--- src/rtl/rr_arb_pkg.sv ---
// Shared types and width helpers for the round-robin burst arbiter.
package rr_arb_pkg;

  typedef enum logic [1:0] {
    IDLE  = 2'd0,
    GRANT = 2'd1,
    XFER  = 2'd2,
    DRAIN = 2'd3
  } arb_state_e;

  // Ceiling log2; clog2(1) = 0, callers clamp where a zero width is illegal.
  function automatic int clog2(input int v);
    int r;
    r = 0;
    while ((1 << r) < v) r = r + 1;
    return r;
  endfunction

endpackage

--- src/rtl/rr_burst_arbiter_pick.sv ---
// Round-robin winner select: first requester at or after ptr, wrapping
// NUM-1 -> 0. The request vector is doubled so the wrap becomes a plain
// lowest-set-bit search over bits at or above ptr.
module rr_pick #(
  parameter int NUM  = 4,
  parameter int CH_W = 2
) (
  input  logic [NUM-1:0]  req,
  input  logic [CH_W-1:0] ptr,
  output logic [NUM-1:0]  win_oh,
  output logic [CH_W-1:0] win_idx,
  output logic            any
);

  logic [2*NUM-1:0] dbl;
  logic [2*NUM-1:0] masked;
  int               hit;

  // Mask off bits below the pointer, then priority-encode the lowest survivor.
  always_comb begin
    dbl    = {req, req};
    masked = '0;
    hit    = 0;
    for (int i = 0; i < 2*NUM; i++)
      masked[i] = dbl[i] & (i >= int'(ptr));
    for (int i = 2*NUM-1; i >= 0; i--)
      if (masked[i]) hit = i;
    win_idx = (hit >= NUM) ? CH_W'(hit - NUM) : CH_W'(hit);
    any     = |req;
    win_oh  = '0;
    if (any) win_oh[win_idx] = 1'b1;
  end

endmodule

--- src/rtl/rr_burst_arbiter.sv ---
// N-channel round-robin burst arbiter. Grants one channel at a time,
// forwards its i_en-framed burst through a two-stage output path (one
// stage of lookahead so o_last lands on the final beat), caps bursts at
// MAX_BURST and revokes grants that never start within GRANT_TIMEOUT.
module rr_burst_arbiter
  import rr_arb_pkg::*;
#(
  parameter int NUM           = 4,
  parameter int DATA_WIDTH    = 32,
  parameter int MAX_BURST     = 256,
  parameter int GRANT_TIMEOUT = 16,
  localparam int CH_W = (clog2(NUM) < 1) ? 1 : clog2(NUM),
  localparam int BC_W = clog2(MAX_BURST + 1),
  localparam int TO_W = clog2(GRANT_TIMEOUT + 1)
) (
  input  logic                      sys_clk,
  input  logic                      sys_rstn,
  input  logic [NUM-1:0]            i_req,
  output logic [NUM-1:0]            o_grant,
  input  logic [NUM-1:0]            i_en,
  input  logic [NUM*DATA_WIDTH-1:0] i_data,
  output logic                      o_valid,
  output logic [DATA_WIDTH-1:0]     o_data,
  output logic [CH_W-1:0]           o_chan,
  output logic                      o_last,
  output logic                      o_trunc,
  output logic                      o_timeout
);

  // A one-beat cap means the very first beat already ends the burst.
  localparam logic CAP_ONE = (MAX_BURST == 1);

  arb_state_e state;

  logic [CH_W-1:0] ptr;
  logic [CH_W-1:0] gidx;
  logic [CH_W-1:0] ptr_nxt;
  logic [BC_W-1:0] bcnt;
  logic [BC_W-1:0] bcnt_inc;
  logic [TO_W-1:0] tcnt;
  logic [TO_W-1:0] tcnt_inc;

  // Lookahead stage: holds the newest beat until we know whether it is last.
  logic                  s1_vld;
  logic                  s1_trunc;
  logic [DATA_WIDTH-1:0] s1_data;

  logic [NUM-1:0][DATA_WIDTH-1:0] lane_data;
  logic                  en_g;
  logic                  req_g;
  logic [DATA_WIDTH-1:0] data_g;

  logic [NUM-1:0]  pick_oh;
  logic [CH_W-1:0] pick_idx;
  logic            pick_any;

  rr_pick #(
    .NUM  (NUM),
    .CH_W (CH_W)
  ) u_pick (
    .req     (i_req),
    .ptr     (ptr),
    .win_oh  (pick_oh),
    .win_idx (pick_idx),
    .any     (pick_any)
  );

  // Only the granted lane is ever looked at; other lanes never reach the output.
  always_comb begin
    lane_data = i_data;
    en_g      = i_en[gidx];
    req_g     = i_req[gidx];
    data_g    = lane_data[gidx];
    ptr_nxt   = (gidx == CH_W'(NUM - 1)) ? '0 : gidx + 1'b1;
    bcnt_inc  = bcnt + 1'b1;
    tcnt_inc  = tcnt + 1'b1;
  end

  // Arbitration FSM with registered grant and output stream.
  always_ff @(posedge sys_clk or negedge sys_rstn) begin
    if (!sys_rstn) begin
      state     <= IDLE;
      ptr       <= '0;
      gidx      <= '0;
      bcnt      <= '0;
      tcnt      <= '0;
      s1_vld    <= 1'b0;
      s1_trunc  <= 1'b0;
      s1_data   <= '0;
      o_grant   <= '0;
      o_valid   <= 1'b0;
      o_data    <= '0;
      o_chan    <= '0;
      o_last    <= 1'b0;
      o_trunc   <= 1'b0;
      o_timeout <= 1'b0;
    end else begin
      o_valid   <= 1'b0;
      o_data    <= '0;
      o_chan    <= '0;
      o_last    <= 1'b0;
      o_trunc   <= 1'b0;
      o_timeout <= 1'b0;
      case (state)
        IDLE: begin
          if (pick_any) begin
            o_grant <= pick_oh;
            gidx    <= pick_idx;
            bcnt    <= '0;
            tcnt    <= '0;
            state   <= GRANT;
          end
        end
        GRANT: begin
          if (en_g) begin
            s1_vld  <= 1'b1;
            s1_data <= data_g;
            bcnt    <= BC_W'(1);
            if (CAP_ONE) begin
              s1_trunc <= 1'b1;
              o_grant  <= '0;
              ptr      <= ptr_nxt;
              state    <= DRAIN;
            end else begin
              s1_trunc <= 1'b0;
              state    <= XFER;
            end
          end else if (!req_g) begin
            // Requester gave up before its first beat: quiet release.
            o_grant <= '0;
            ptr     <= ptr_nxt;
            state   <= IDLE;
          end else if (tcnt_inc == TO_W'(GRANT_TIMEOUT)) begin
            o_grant   <= '0;
            o_timeout <= 1'b1;
            ptr       <= ptr_nxt;
            state     <= IDLE;
          end else begin
            tcnt <= tcnt_inc;
          end
        end
        XFER: begin
          // The held beat goes out now; its last flag depends on this cycle's i_en.
          o_valid <= 1'b1;
          o_data  <= s1_data;
          o_chan  <= gidx;
          if (en_g) begin
            s1_data <= data_g;
            bcnt    <= bcnt_inc;
            if (bcnt_inc == BC_W'(MAX_BURST)) begin
              s1_trunc <= 1'b1;
              o_grant  <= '0;
              ptr      <= ptr_nxt;
              state    <= DRAIN;
            end
          end else begin
            o_last  <= 1'b1;
            s1_vld  <= 1'b0;
            o_grant <= '0;
            ptr     <= ptr_nxt;
            state   <= DRAIN;
          end
        end
        DRAIN: begin
          // Only a capped burst still has its final beat in the lookahead stage.
          if (s1_vld) begin
            o_valid <= 1'b1;
            o_data  <= s1_data;
            o_chan  <= gidx;
            o_last  <= 1'b1;
            o_trunc <= s1_trunc;
          end
          s1_vld   <= 1'b0;
          s1_trunc <= 1'b0;
          state    <= IDLE;
        end
        default: state <= IDLE;
      endcase
    end
  end

endmodule

--- config.mk ---
export PLATFORM = ihp-sg13g2
export DESIGN_NAME = rr_burst_arbiter
export DESIGN_NICKNAME = d
export VERILOG_FILES = /design/src/rtl/rr_arb_pkg.sv /design/src/rtl/rr_burst_arbiter_pick.sv /design/src/rtl/rr_burst_arbiter.sv
export SDC_FILE = /design/constraint.sdc
export NUM_CORES = 1
export LEC_CHECK = 0
export ABC_AREA = 1
export BUFFER_PORTS_ARGS = -buffer_cell sg13g2_buf_2
export CORE_MARGIN = 20
export CORE_UTILIZATION = 25
export DETAILED_ROUTE_END_ITERATION = 10
export GPL_TIMING_DRIVEN = 0
export HOLD_SLACK_MARGIN = 0.08
export PLACE_DENSITY = 0.52
export SLEW_MARGIN = 0
export SYNTH_ARGS = -nofsm -noshare
export SYNTH_HDL_FRONTEND = slang
export SYNTH_SLANG_ARGS = --single-unit
--- constraint.sdc ---
create_clock -name sys_clk -period 2.4 [get_ports sys_clk]
set_input_delay 0.24 -clock sys_clk [delete_from_list [all_inputs] [get_ports sys_clk]]
set_output_delay 0.24 -clock sys_clk [all_outputs]
set_load 0.05 [all_outputs]
==> impl_metrics.py, run 1 <==
metrics = {
    "sta": {
        "fmax_mhz": 552.7,
        "finalClockSkew_ps": 6.582,
        "setup_viol": 0,
        "drv_slew": 0,
        "hold_viol": 0,
        "finalSetupTns_ps": 0,
        "rsz0062_at_grt": "no",
        "min_period_ps": 1809,
        "timing.final.ws_setup_ps": 590.6,
        "slew_headroom": 0.8868,
        "tightest_slew_ps": 283.8,
        "fin_crit_sh": 0.7539,
        "drv_fanout": 1,
    },
    "critical_path": {
        "crit_chain": "inv_2, buf_8, buf_1, nand2_1, nand3_1, nand2_2, nor2_2, buf_2, buf_1, buf_2, buf_1, nand2_1, o21ai_1",
        "critPathCaptureType": "register",
        "r2r_slack_ps": 590,
        "critPathKind": "register to register",
        "crit_required_ps": 2560,
        "cp_max_fo": 8,
        "critPathSlowestCell": "buf_1",
        "slowest_delay_ps": 220,
        "cp.arrival_ps": 1970,
        "crit_path_start_kind": "register",
        "path_common_cell": "buf_1",
    },
    "cts": {
        "insertion_delay_ps": 300,
        "cts_max_level": 4,
        "cts.clk_slew.worst_paths_ps": 30,
        "root_buffer": "buf_8",
        "cts.sinks": 96,
        "cts-hold-fix-buffers": 0,
        "cts_buffer_depth": 2,
        "cts_tree": "built",
        "post-cts-setup-buffer-count": 0,
        "cts_inserted_buffers": 17,
        "cts_resized": 0,
    },
    "logic_synthesis": {
        "syn_avg_cell_area_um2": 14.17,
        "synthCells": 627,
        "ys_types": 24,
        "synth.area.top_cells": "dfrbpq_1 (53%), o21ai_1 (14%), nor2_1 (7.7%), nand2_1 (6.8%), inv_1 (5.6%)",
        "ys_ff_latch": 96,
        "yosysWarningCount": 1,
        "synth_top_cell_by_area": "dfrbpq_1",
        "syn_area_mm2": 0.008883,
        "ys_seq_area_frac": 0.5294,
        "syn_nets": 765,
        "yosysTopAreaCellShare": 0.5294,
    },
    "grt": {
        "grtUsageTotal": 0.06932,
        "first_global_vias": 5082,
        "grt_pass1_wl_um": 38670,
        "grt_overflow": 0,
        "grt_start_max_net_pins": 17,
        "antenna_found_initial": 0,
    },
    "floorplan": {
        "fp.dieH_um": 228.5,
        "initial_core_util": 0.2549,
        "pin_count": 180,
        "fp-row-count": 49,
        "fp.dieW_um": 228.5,
        "tap_cells": 0,
        "dieArea_mm2": 0.05221,
        "core_mm2": 0.03485,
    },
    "cells_and_area": {
        "nFillCells": 2394,
        "drive_above_1_share": 0.2477,
        "final_area_mm2": 0.01161,
        "ff_latch_area_mm2": 0.004703,
        "multi_input_area_mm2": 0.003391,
        "diodes": 0,
        "instances_no_fill": 872,
        "area_growth_pct": 30.72,
        "final_nets": 1012,
        "layout_commonest_cell": "buf_2",
        "final_cell_mix": "buf_2 (184), o21ai_1 (133), dfrbpq_1 (96)",
    },
    "route": {
        "ant_nets": 0,
        "vias": 4900,
        "route.metal3.wl_um": 11040,
        "routed-wl-metal4_um": 823,
        "drt-metal2-wl_um": 15390,
        "wl_per_cell_um": 31.25,
        "viasPerCell": 5.619,
        "drt-pass1-iter-count": 4,
        "first_iter_violations": 139,
        "drcViolationCount": 0,
        "drt_wl_total_um": 27250,
    },
    "placed_design": {
        "dpl.cell_count": 855,
        "dp_hpwl_um": 22940,
        "portBuffers": 179,
        "place_congestion": 0.4807,
        "pre_cts_slack_ps": 529.9,
        "postPlaceCellArea_mm2": 0.01086,
    },
    "run_status": {
        "violations": "fanout limit",
        "status": "finished, violations left",
    },
    "power": {
        "switching_power_mw": 2.652,
        "ir_drop_uv": 9496,
        "seqPwrFrac": 0.417,
        "p_leak_nw": 1498,
        "combPwrFrac": 0.387,
        "p_clk_frac": 0.196,
        "switching_share": 0.3517,
        "intPower_mw": 4.888,
        "pwr_density_cell_mw_per_mm2": 649.5,
    },
    "min_path": {
        "hold_class": "input port to register",
    },
    "run": {
        "drv_cap": 0,
    },
}
metrics by stage:
step                total power, mW  utilization  hold WS [ps]
floorplan                     4.991            -         249.0
global placement              5.947       0.3015         259.3
detailed placement            6.136       0.3117         262.3
CTS                           7.632       0.3332         199.2
global route                  8.042       0.3332         211.5
finish                        7.542       0.3332         226.3
cell families after synthesis:
group,Yosys count,share of synthesized area
compound gates,186,0.1904
xor+xnor,1,0.001634
buf+inv,127,0.08885
flops,96,0.5294
simple gates,217,0.1897
registers in the layout, indices dropped and copies added (netlist names):
name and cells:
bcnt 9, gidx 2, o_chan 2, o_data 32
o_grant 4, o_last 1, o_timeout 1, o_trunc 1
o_valid 1, ptr 2, s1_data 32, s1_trunc 1
s1_vld 1, state 2, tcnt 5
worst max-delay path: cells and delay by family, from the launching register on:
| kind | cells | cell delay (ps) |
|---|---|---|
| AO/OA/AOI/OAI | 1 | 50 |
| buffers and inverters | 7 | 970 |
| flip-flops | 1 | 210 |
| AND/OR/NAND/NOR | 5 | 450 |
final cells by class:
| type | instances | area share |
|---|---|---|
| flip-flops and latches | 96 | 0.4050 |
| multi-input cells | 404 | 0.2920 |
| clock buffers | 17 | 0.06453 |
| repair buffers | 228 | 0.1705 |
| plain buffers | 33 | 0.02344 |
| inverters | 94 | 0.04453 |
synth_stat cells:
library cell  count
nor2b_2           1
nor3_1            3
buf_1            26
xor2_1            1
nand4_1           4
dfrbpq_1         96
nor2_1           94
inv_2             3
nor2b_1           4
nand2_2           4
buf_2             5
buf_4             1
nand2b_1          2
nand3_1          15
buf_8             1
o21ai_1         133
nor2_2            4
nor3_2            1
a21oi_1          51
a22oi_1           2
nand2_1          83
nor4_1            1
nand3b_1          1
inv_1            91
per-layer routing:
| metal | vias to the layer above | track usage | share of wire |
|---|---|---|---|
| Metal2 | 2248 | 0.1830 | 0.56 |
| Metal5 | - | 0 | 0 |
| Metal3 | 72 | 0.1021 | 0.41 |
| Metal1 | 2580 | - | - |
| Metal4 | 0 | 0.001270 | 0.030 |
power by group through the flow:
stage / Sequential (mW) / Clock, mW / Combinational (mW)
after floorplan: 3.53 / 0 / 1.47
after global placement: 3.17 / 0 / 2.78
after detailed placement: 3.17 / 0 / 2.97
after CTS: 3.15 / 1.50 / 2.98
after global routing: 3.18 / 1.56 / 3.30
final: 3.15 / 1.48 / 2.92
worst paths after layout:
| check | start | end | depth (start not counted) |
|---|---|---|---|
| hold reg to reg | tcnt[4]$_DFFE_PN0P_ | tcnt[4]$_DFFE_PN0P_ | 2 |
| setup / recovery | gidx[0]$_DFFE_PN0P_ | s1_data[30]$_DFFE_PN0P_ | 13 |
| hold / removal | i_data[95] | s1_data[31]$_DFFE_PN0P_ | 5 |
| max in group asynchronous | sys_rstn | bcnt[6]$_DFFE_PN0P_ | 4 |
| min in group asynchronous | sys_rstn | s1_data[30]$_DFFE_PN0P_ | 2 |
| setup reg to reg | gidx[0]$_DFFE_PN0P_ | s1_data[30]$_DFFE_PN0P_ | 13 |
No activity file was read; power rests on OpenSTA's default activity.
==> run 2, diff against run 1 <==
Settings changed: ABC_AREA 1 to 0.
Clock period 2.4 ns to 1.9 ns, I/O delays scaled along.
==> run 2 against run 1 <==
Effect of this change: the run still ends with fanout limit unresolved; combinational power increased by 17%; final area decreased by 5.2%; sequential cell count unchanged; via count decreased by 28%; critical path depth decreased by 5; largest power group unchanged; highest routed layer unchanged.
==> impl_metrics.py, run 2 <==
metrics = {
    "run": {
        "drv_cap": 0,
    },
    "critical_path": {
        "critPathCaptureType": "register",
        "critPathSlowestCell": "mux4_1",
        "path_delay_family": "buffers and inverters",
        "cp_num_buf_inv": 5,
        "path_common_cell": "buf_1",
        "slowest_delay_ps": 260,
        "cp.arrival_ps": 1950,
        "crit_path_start_kind": "register",
        "crit_required_ps": 2080,
        "critPathKind": "register to register",
        "crit_chain": "mux4_1, buf_2, buf_1, o21ai_1, buf_1, buf_1, buf_1, mux2_1",
        "cp_max_fo": 8,
    },
    "route": {
        "drt-pass1-iter-count": 4,
        "drcViolationCount": 0,
        "drt_wl_total_um": 21260,
        "viasPerCell": 6.026,
        "ant_nets": 0,
        "first_iter_violations": 154,
        "wl_per_cell_um": 36.28,
        "vias": 3531,
    },
    "floorplan": {
        "dieArea_mm2": 0.04975,
        "initial_core_util": 0.2578,
        "core_mm2": 0.03249,
        "fp.dieW_um": 223.1,
        "tap_cells": 0,
        "fp.dieH_um": 223.1,
        "fp-row-count": 47,
        "pin_count": 180,
    },
    "placed_design": {
        "portBuffers": 178,
        "postPlaceCellArea_mm2": 0.01025,
        "dp_hpwl_um": 17910,
        "place_congestion": 0.5848,
    },
    "sta": {
        "setup_viol": 0,
        "tightest_slew_ps": 342.8,
        "finalClockSkew_ps": 5.926,
        "drv_slew": 0,
        "fin_hold_ws_ps": 230.7,
        "drv_fanout": 1,
        "slew_headroom": 0.8633,
        "hold_viol": 0,
        "min_period_ps": 1767,
        "fmax_mhz": 566.0,
        "fin_crit_sh": 0.9298,
        "rsz0062_at_grt": "no",
    },
    "grt": {
        "grt_pass1_wl_um": 30720,
        "first_global_vias": 3854,
        "grt_overflow": 0,
        "grt_start_max_net_pins": 17,
        "antenna_found_initial": 0,
        "grtUsageTotal": 0.05782,
    },
    "logic_synthesis": {
        "ys_seq_area_frac": 0.5614,
        "yosysWarningCount": 1,
        "synth-simple-area-share": 0.1070,
        "synth_common_cells": "dfrbpq_1 (96), and2_1 (40), mux2_1 (37), mux4_1 (34), o21ai_1 (31)",
        "ys_ff_latch": 96,
        "synth_comb_area_leader": "multiplexers",
        "syn_area_mm2": 0.008377,
        "synth_top_cell_by_area": "dfrbpq_1",
        "synthCells": 355,
        "synth_mux_area_frac": 0.2348,
        "yosysMostFrequentCell": "dfrbpq_1",
        "ys.flop_type": "dfrbpq_1",
        "syn_nets": 493,
        "synth.area.top_cells": "dfrbpq_1 (56%), mux4_1 (15%), mux2_1 (8.0%), and2_1 (4.3%), o21ai_1 (3.4%)",
        "synth_compound_area_frac": 0.05695,
        "yosysTopAreaCellShare": 0.5614,
        "synth_xor_area_frac": 0.003465,
        "ys_types": 27,
        "syn_avg_cell_area_um2": 23.60,
    },
    "cts": {
        "cts_buffer_depth": 2,
        "cts.clk_slew.worst_paths_ps": 30,
        "cts_tree": "built",
        "cts_inserted_buffers": 17,
        "cts_max_level": 4,
        "insertion_delay_ps": 300,
        "cts.sinks": 96,
        "post-cts-setup-buffer-count": 0,
        "cts-hold-fix-buffers": 0,
        "root_buffer": "buf_8",
        "cts_resized": 1,
    },
    "cells_and_area": {
        "final_area_mm2": 0.01101,
        "final_nets": 726,
        "diodes": 0,
        "nFillCells": 2053,
        "layout_commonest_cell": "buf_2",
        "top_regs": "o_data (32), s1_data (32), bcnt (9)",
        "multi_input_area_mm2": 0.003369,
        "drive_above_1_share": 0.3515,
        "ff_latch_area_mm2": 0.004703,
        "area_growth_pct": 31.41,
        "final_cell_mix": "buf_2 (185), dfrbpq_1 (96), buf_1 (53)",
    },
    "power": {
        "pwr_density_cell_mw_per_mm2": 847.7,
        "p_leak_nw": 1421,
        "ir_drop_uv": 7497,
    },
    "run_status": {
        "status": "finished, violations left",
        "violations": "fanout limit",
    },
    "min_path": {
        "hold_class": "input port to register",
    },
}
## run 2: cell types whose count changed after synthesis, moves of 5 or more
cell,before,now
inv_1,91,10
nor2_1,94,10
o21ai_1,133,31
buf_1,26,20
nand3_1,15,6
a21oi_1,51,9
mux4_1,0,34
nand2_1,83,16
a21o_1,0,5
and2_1,0,40
mux2_1,0,37
nand2b_1,2,7
## run 2: layout make-up
| type | count | share of cell area |
|---|---|---|
| Sequential cell | 96 | 0.4272 |
| Buffer | 26 | 0.02275 |
| Inverter | 10 | 0.004945 |
| Clock buffer | 17 | 0.06807 |
| Multi-Input combinational cell | 223 | 0.3061 |
| Timing Repair Buffer | 214 | 0.1709 |
## run 2: tightest hold or removal path: cells and delay by family
| kind | cells | cell delay [ps] |
|---|---|---|
| multiplexers | 2 | 230 |
| buffers and inverters | 1 | 50 |
## run 2: worst paths after layout
| kind | startpoint | end | slack [ps] | depth (start not counted) |
|---|---|---|---|---|
| max | gidx[0]$_DFFE_PN0P_ | s1_data[18]$_DFFE_PN0P_ | 130 | 8 |
| min | i_data[53] | s1_data[21]$_DFFE_PN0P_ | 230 | 3 |
| max reg2reg | gidx[0]$_DFFE_PN0P_ | s1_data[18]$_DFFE_PN0P_ | 130 | 8 |
| min reg2reg | s1_data[29]$_DFFE_PN0P_ | o_data[29]$_DFF_PN0_ | 270 | 1 |
| max in group asynchronous | sys_rstn | s1_data[7]$_DFFE_PN0P_ | 990 | 5 |
| min in group asynchronous | sys_rstn | s1_data[18]$_DFFE_PN0P_ | 400 | 3 |
## run 2: logic make-up after synthesis
family / Yosys count
and+or+nand+nor: 101
DFF: 96
muxes: 71
AOI/OAI and AO/OA: 49
buffers and inverters: 36
xor gates and xnor gates: 2
## run 2: per-layer routing
metal,global-route usage,vias up,wire length [µm]
Metal1,-,1865,-
Metal2,0.1394,1597,10920
Metal3,0.09619,69,9893
Metal4,0,0,446
Metal5,0,-,0
## run 2: metrics by stage
step,instances,TNS [ps],total power [mW],setup slack (ps),util
2_1_floorplan,355,0,6.537,449.6,-
3_5_place_dp,569,-43.91,7.584,-18.04,0.3156
5_1_grt,586,0,9.786,2.342,0.3388
4_1_cts,586,0,9.453,56.87,0.3387
6_report,586,0,9.331,133.4,0.3388
3_3_place_gp,533,0,7.408,234.3,0.3075
## run 2: where the power goes
part | internal (mW) | switching (mW) | total, mW
Combinational | 1.67 | 1.75 | 3.42
Clock | 1.26 | 0.583 | 1.84
Sequential | 3.85 | 0.211 | 4.06
==> run 3, diff against run 2 <==
Settings changed: CORE_MARGIN 20 to unset, CORE_UTILIZATION 25 to 51, PLACE_DENSITY 0.52 to 0.89, RECOVER_POWER set to 100.
==> run 3 against run 2 <==
Effect of this change: the flow still finishes with violations (fanout limit); sequential cell count unchanged; final area is 4.3% lower; critical path depth decreased by 2; highest routed layer is now Metal5.
==> impl_metrics.py, run 3 (synthesized netlist as in run 2, its figures left out) <==
metrics = {
    "power": {
        "intPower_mw": 6.043,
        "power_mw": 8.442,
        "combPwrFrac": 0.388,
        "p_clk_frac": 0.130,
        "ir_drop_uv": 9988,
        "switching_power_mw": 2.399,
        "seqPwrFrac": 0.482,
        "switching_share": 0.2841,
        "p_leak_nw": 408.6,
        "pwr_density_cell_mw_per_mm2": 801.6,
    },
    "critical_path": {
        "critPathCaptureType": "register",
        "crit_path_start_kind": "register",
        "r2r_slack_ps": 100,
        "r2r-start": "gidx[0]$_DFFE_PN0P_",
        "r2r_cells": 6,
        "cp.arrival_ps": 2010,
        "reg2reg_to": "s1_data[13]$_DFFE_PN0P_",
        "critPathKind": "register to register",
        "cp_max_fo": 8,
        "crit_required_ps": 2110,
    },
    "grt": {
        "antenna_found_initial": 0,
        "first_global_vias": 3831,
        "grtUsageTotal": 0.09561,
        "grt_start_max_net_pins": 17,
        "grt_pass1_wl_um": 28130,
        "grt_overflow": 0,
    },
    "route": {
        "routed-wl-metal4_um": 502,
        "ant_nets": 0,
        "drt_wl_total_um": 19000,
        "drt-pass1-iter-count": 4,
        "viasPerCell": 6.218,
        "top_layer": "Metal5",
        "vias": 3650,
        "first_iter_violations": 230,
        "route.metal3.wl_um": 7892,
        "drt-metal2-wl_um": 10540,
        "drcViolationCount": 0,
        "wl_per_cell_um": 32.37,
    },
    "min_path": {
        "hold_end": "gidx[0]$_DFFE_PN0P_",
        "hold_depth": 5,
        "worstHoldStart": "i_req[1]",
        "hold_class": "input port to register",
    },
    "floorplan": {
        "fp.dieW_um": 163.2,
        "fp-row-count": 33,
        "tap_cells": 0,
        "pin_count": 180,
        "dieArea_mm2": 0.02662,
        "initial_core_util": 0.5260,
        "core_mm2": 0.01593,
        "fp.dieH_um": 163.2,
    },
    "cts": {
        "insertion_delay_ps": 330,
        "cts.clk_slew.worst_paths_ps": 40,
        "cts-hold-fix-buffers": 0,
        "root_buffer": "buf_4",
        "cts_max_level": 4,
        "cts_inserted_buffers": 17,
        "cts_tree": "built",
        "cts_buffer_depth": 2,
        "cts.sinks": 96,
    },
    "run_status": {
        "violations": "fanout limit",
        "status": "finished, violations left",
    },
    "cells_and_area": {
        "diodes": 0,
        "drive_above_1_share": 0.2641,
        "instances_no_fill": 587,
        "final_nets": 727,
        "finalCoreUtilization": 0.6612,
        "final_cell_mix": "buf_2 (136), buf_1 (104), dfrbpq_1 (96)",
        "area_growth_pct": 25.71,
        "layout_commonest_cell": "buf_2",
        "top_regs": "o_data (32), s1_data (32), bcnt (9)",
    },
    "sta": {
        "fmax_mhz": 556.3,
        "drv_slew": 0,
        "hold_viol": 0,
        "fin_hold_ws_ps": 204.2,
        "min_period_ps": 1798,
        "finalClockSkew_ps": 4.007,
        "setup_viol": 0,
        "rsz0062_at_grt": "no",
        "slew_headroom": 0.8353,
        "finalSetupTns_ps": 0,
        "fin_crit_sh": 0.9462,
        "drv_fanout": 1,
        "tightest_slew_ps": 413.0,
    },
    "placed_design": {
        "portBuffers": 178,
        "place_congestion": 0.5648,
        "dp_hpwl_um": 15570,
        "dpl.cell_count": 570,
    },
    "run": {
        "drv_cap": 0,
    },
}
## run 3: critical path, cell delays in order, from the launching register on
cell	delay, ps
dfrbpq_1	210
buf_2	100
buf_1	280
buf_1	240
buf_1	380
mux4_1	330
mux2_1	130
## run 3: power by group through the flow
stage / Clock [mW] / Combinational, mW / Sequential (mW)
finish: 1.10 / 3.27 / 4.07
global route: 1.19 / 3.48 / 4.12
CTS: 1.12 / 3.40 / 4.08
detailed placement: 0 / 3.37 / 4.11
global placement: 0 / 3.17 / 4.08
floorplan: 0 / 1.96 / 4.58
## run 3: layer usage
layer | track usage | vias up
Metal5 | 0 | -
Metal4 | 0.001034 | 10
Metal3 | 0.1384 | 98
Metal2 | 0.2566 | 1687
Metal1 | - | 1855
## run 3: final cells by class
| type | count | area (µm²) |
|---|---|---|
| clock buffers | 17 | 391.9 |
| multi-input cells | 223 | 3369 |
| fillers | 762 | 5396 |
| plain buffers | 26 | 206.8 |
| repair buffers | 215 | 1805 |
| inverters | 10 | 54.43 |
| flip-flops and latches | 96 | 4703 |
## run 3: worst max path at each step
stage / start / endpoint / cells after the start / slack [ps]
finish: gidx[0]$_DFFE_PN0P_ / s1_data[13]$_DFFE_PN0P_ / 6 / 100
global route: gidx[0]$_DFFE_PN0P_ / s1_data[13]$_DFFE_PN0P_ / 6 / 7
CTS: gidx[0]$_DFFE_PN0P_ / s1_data[13]$_DFFE_PN0P_ / 6 / 80
detailed placement: gidx[0]$_DFFE_PN0P_ / s1_data[16]$_DFFE_PN0P_ / 6 / 100
global placement: bcnt[0]$_DFFE_PN0P_ / ptr[1]$_DFFE_PN0P_ / 7 / 330
floorplan: bcnt[0]$_DFFE_PN0P_ / ptr[1]$_DFFE_PN0P_ / 7 / 450
## run 3: timing repair
| action | CTS | global route |
|---|---|---|
| endpoints found under the setup margin | 0 | 1 |
| gates resized for setup | 0 | 1 |
| setup buffers | 0 | 0 |
## run 3: through the flow
stage          setup WS [ps]  instance area (µm²)
2_1_floorplan          449.6                 8377
3_3_place_gp           328.8                 9992
3_5_place_dp           96.78                10260
4_1_cts                83.66                10650
5_1_grt                6.897                10530
6_report               102.3                10530
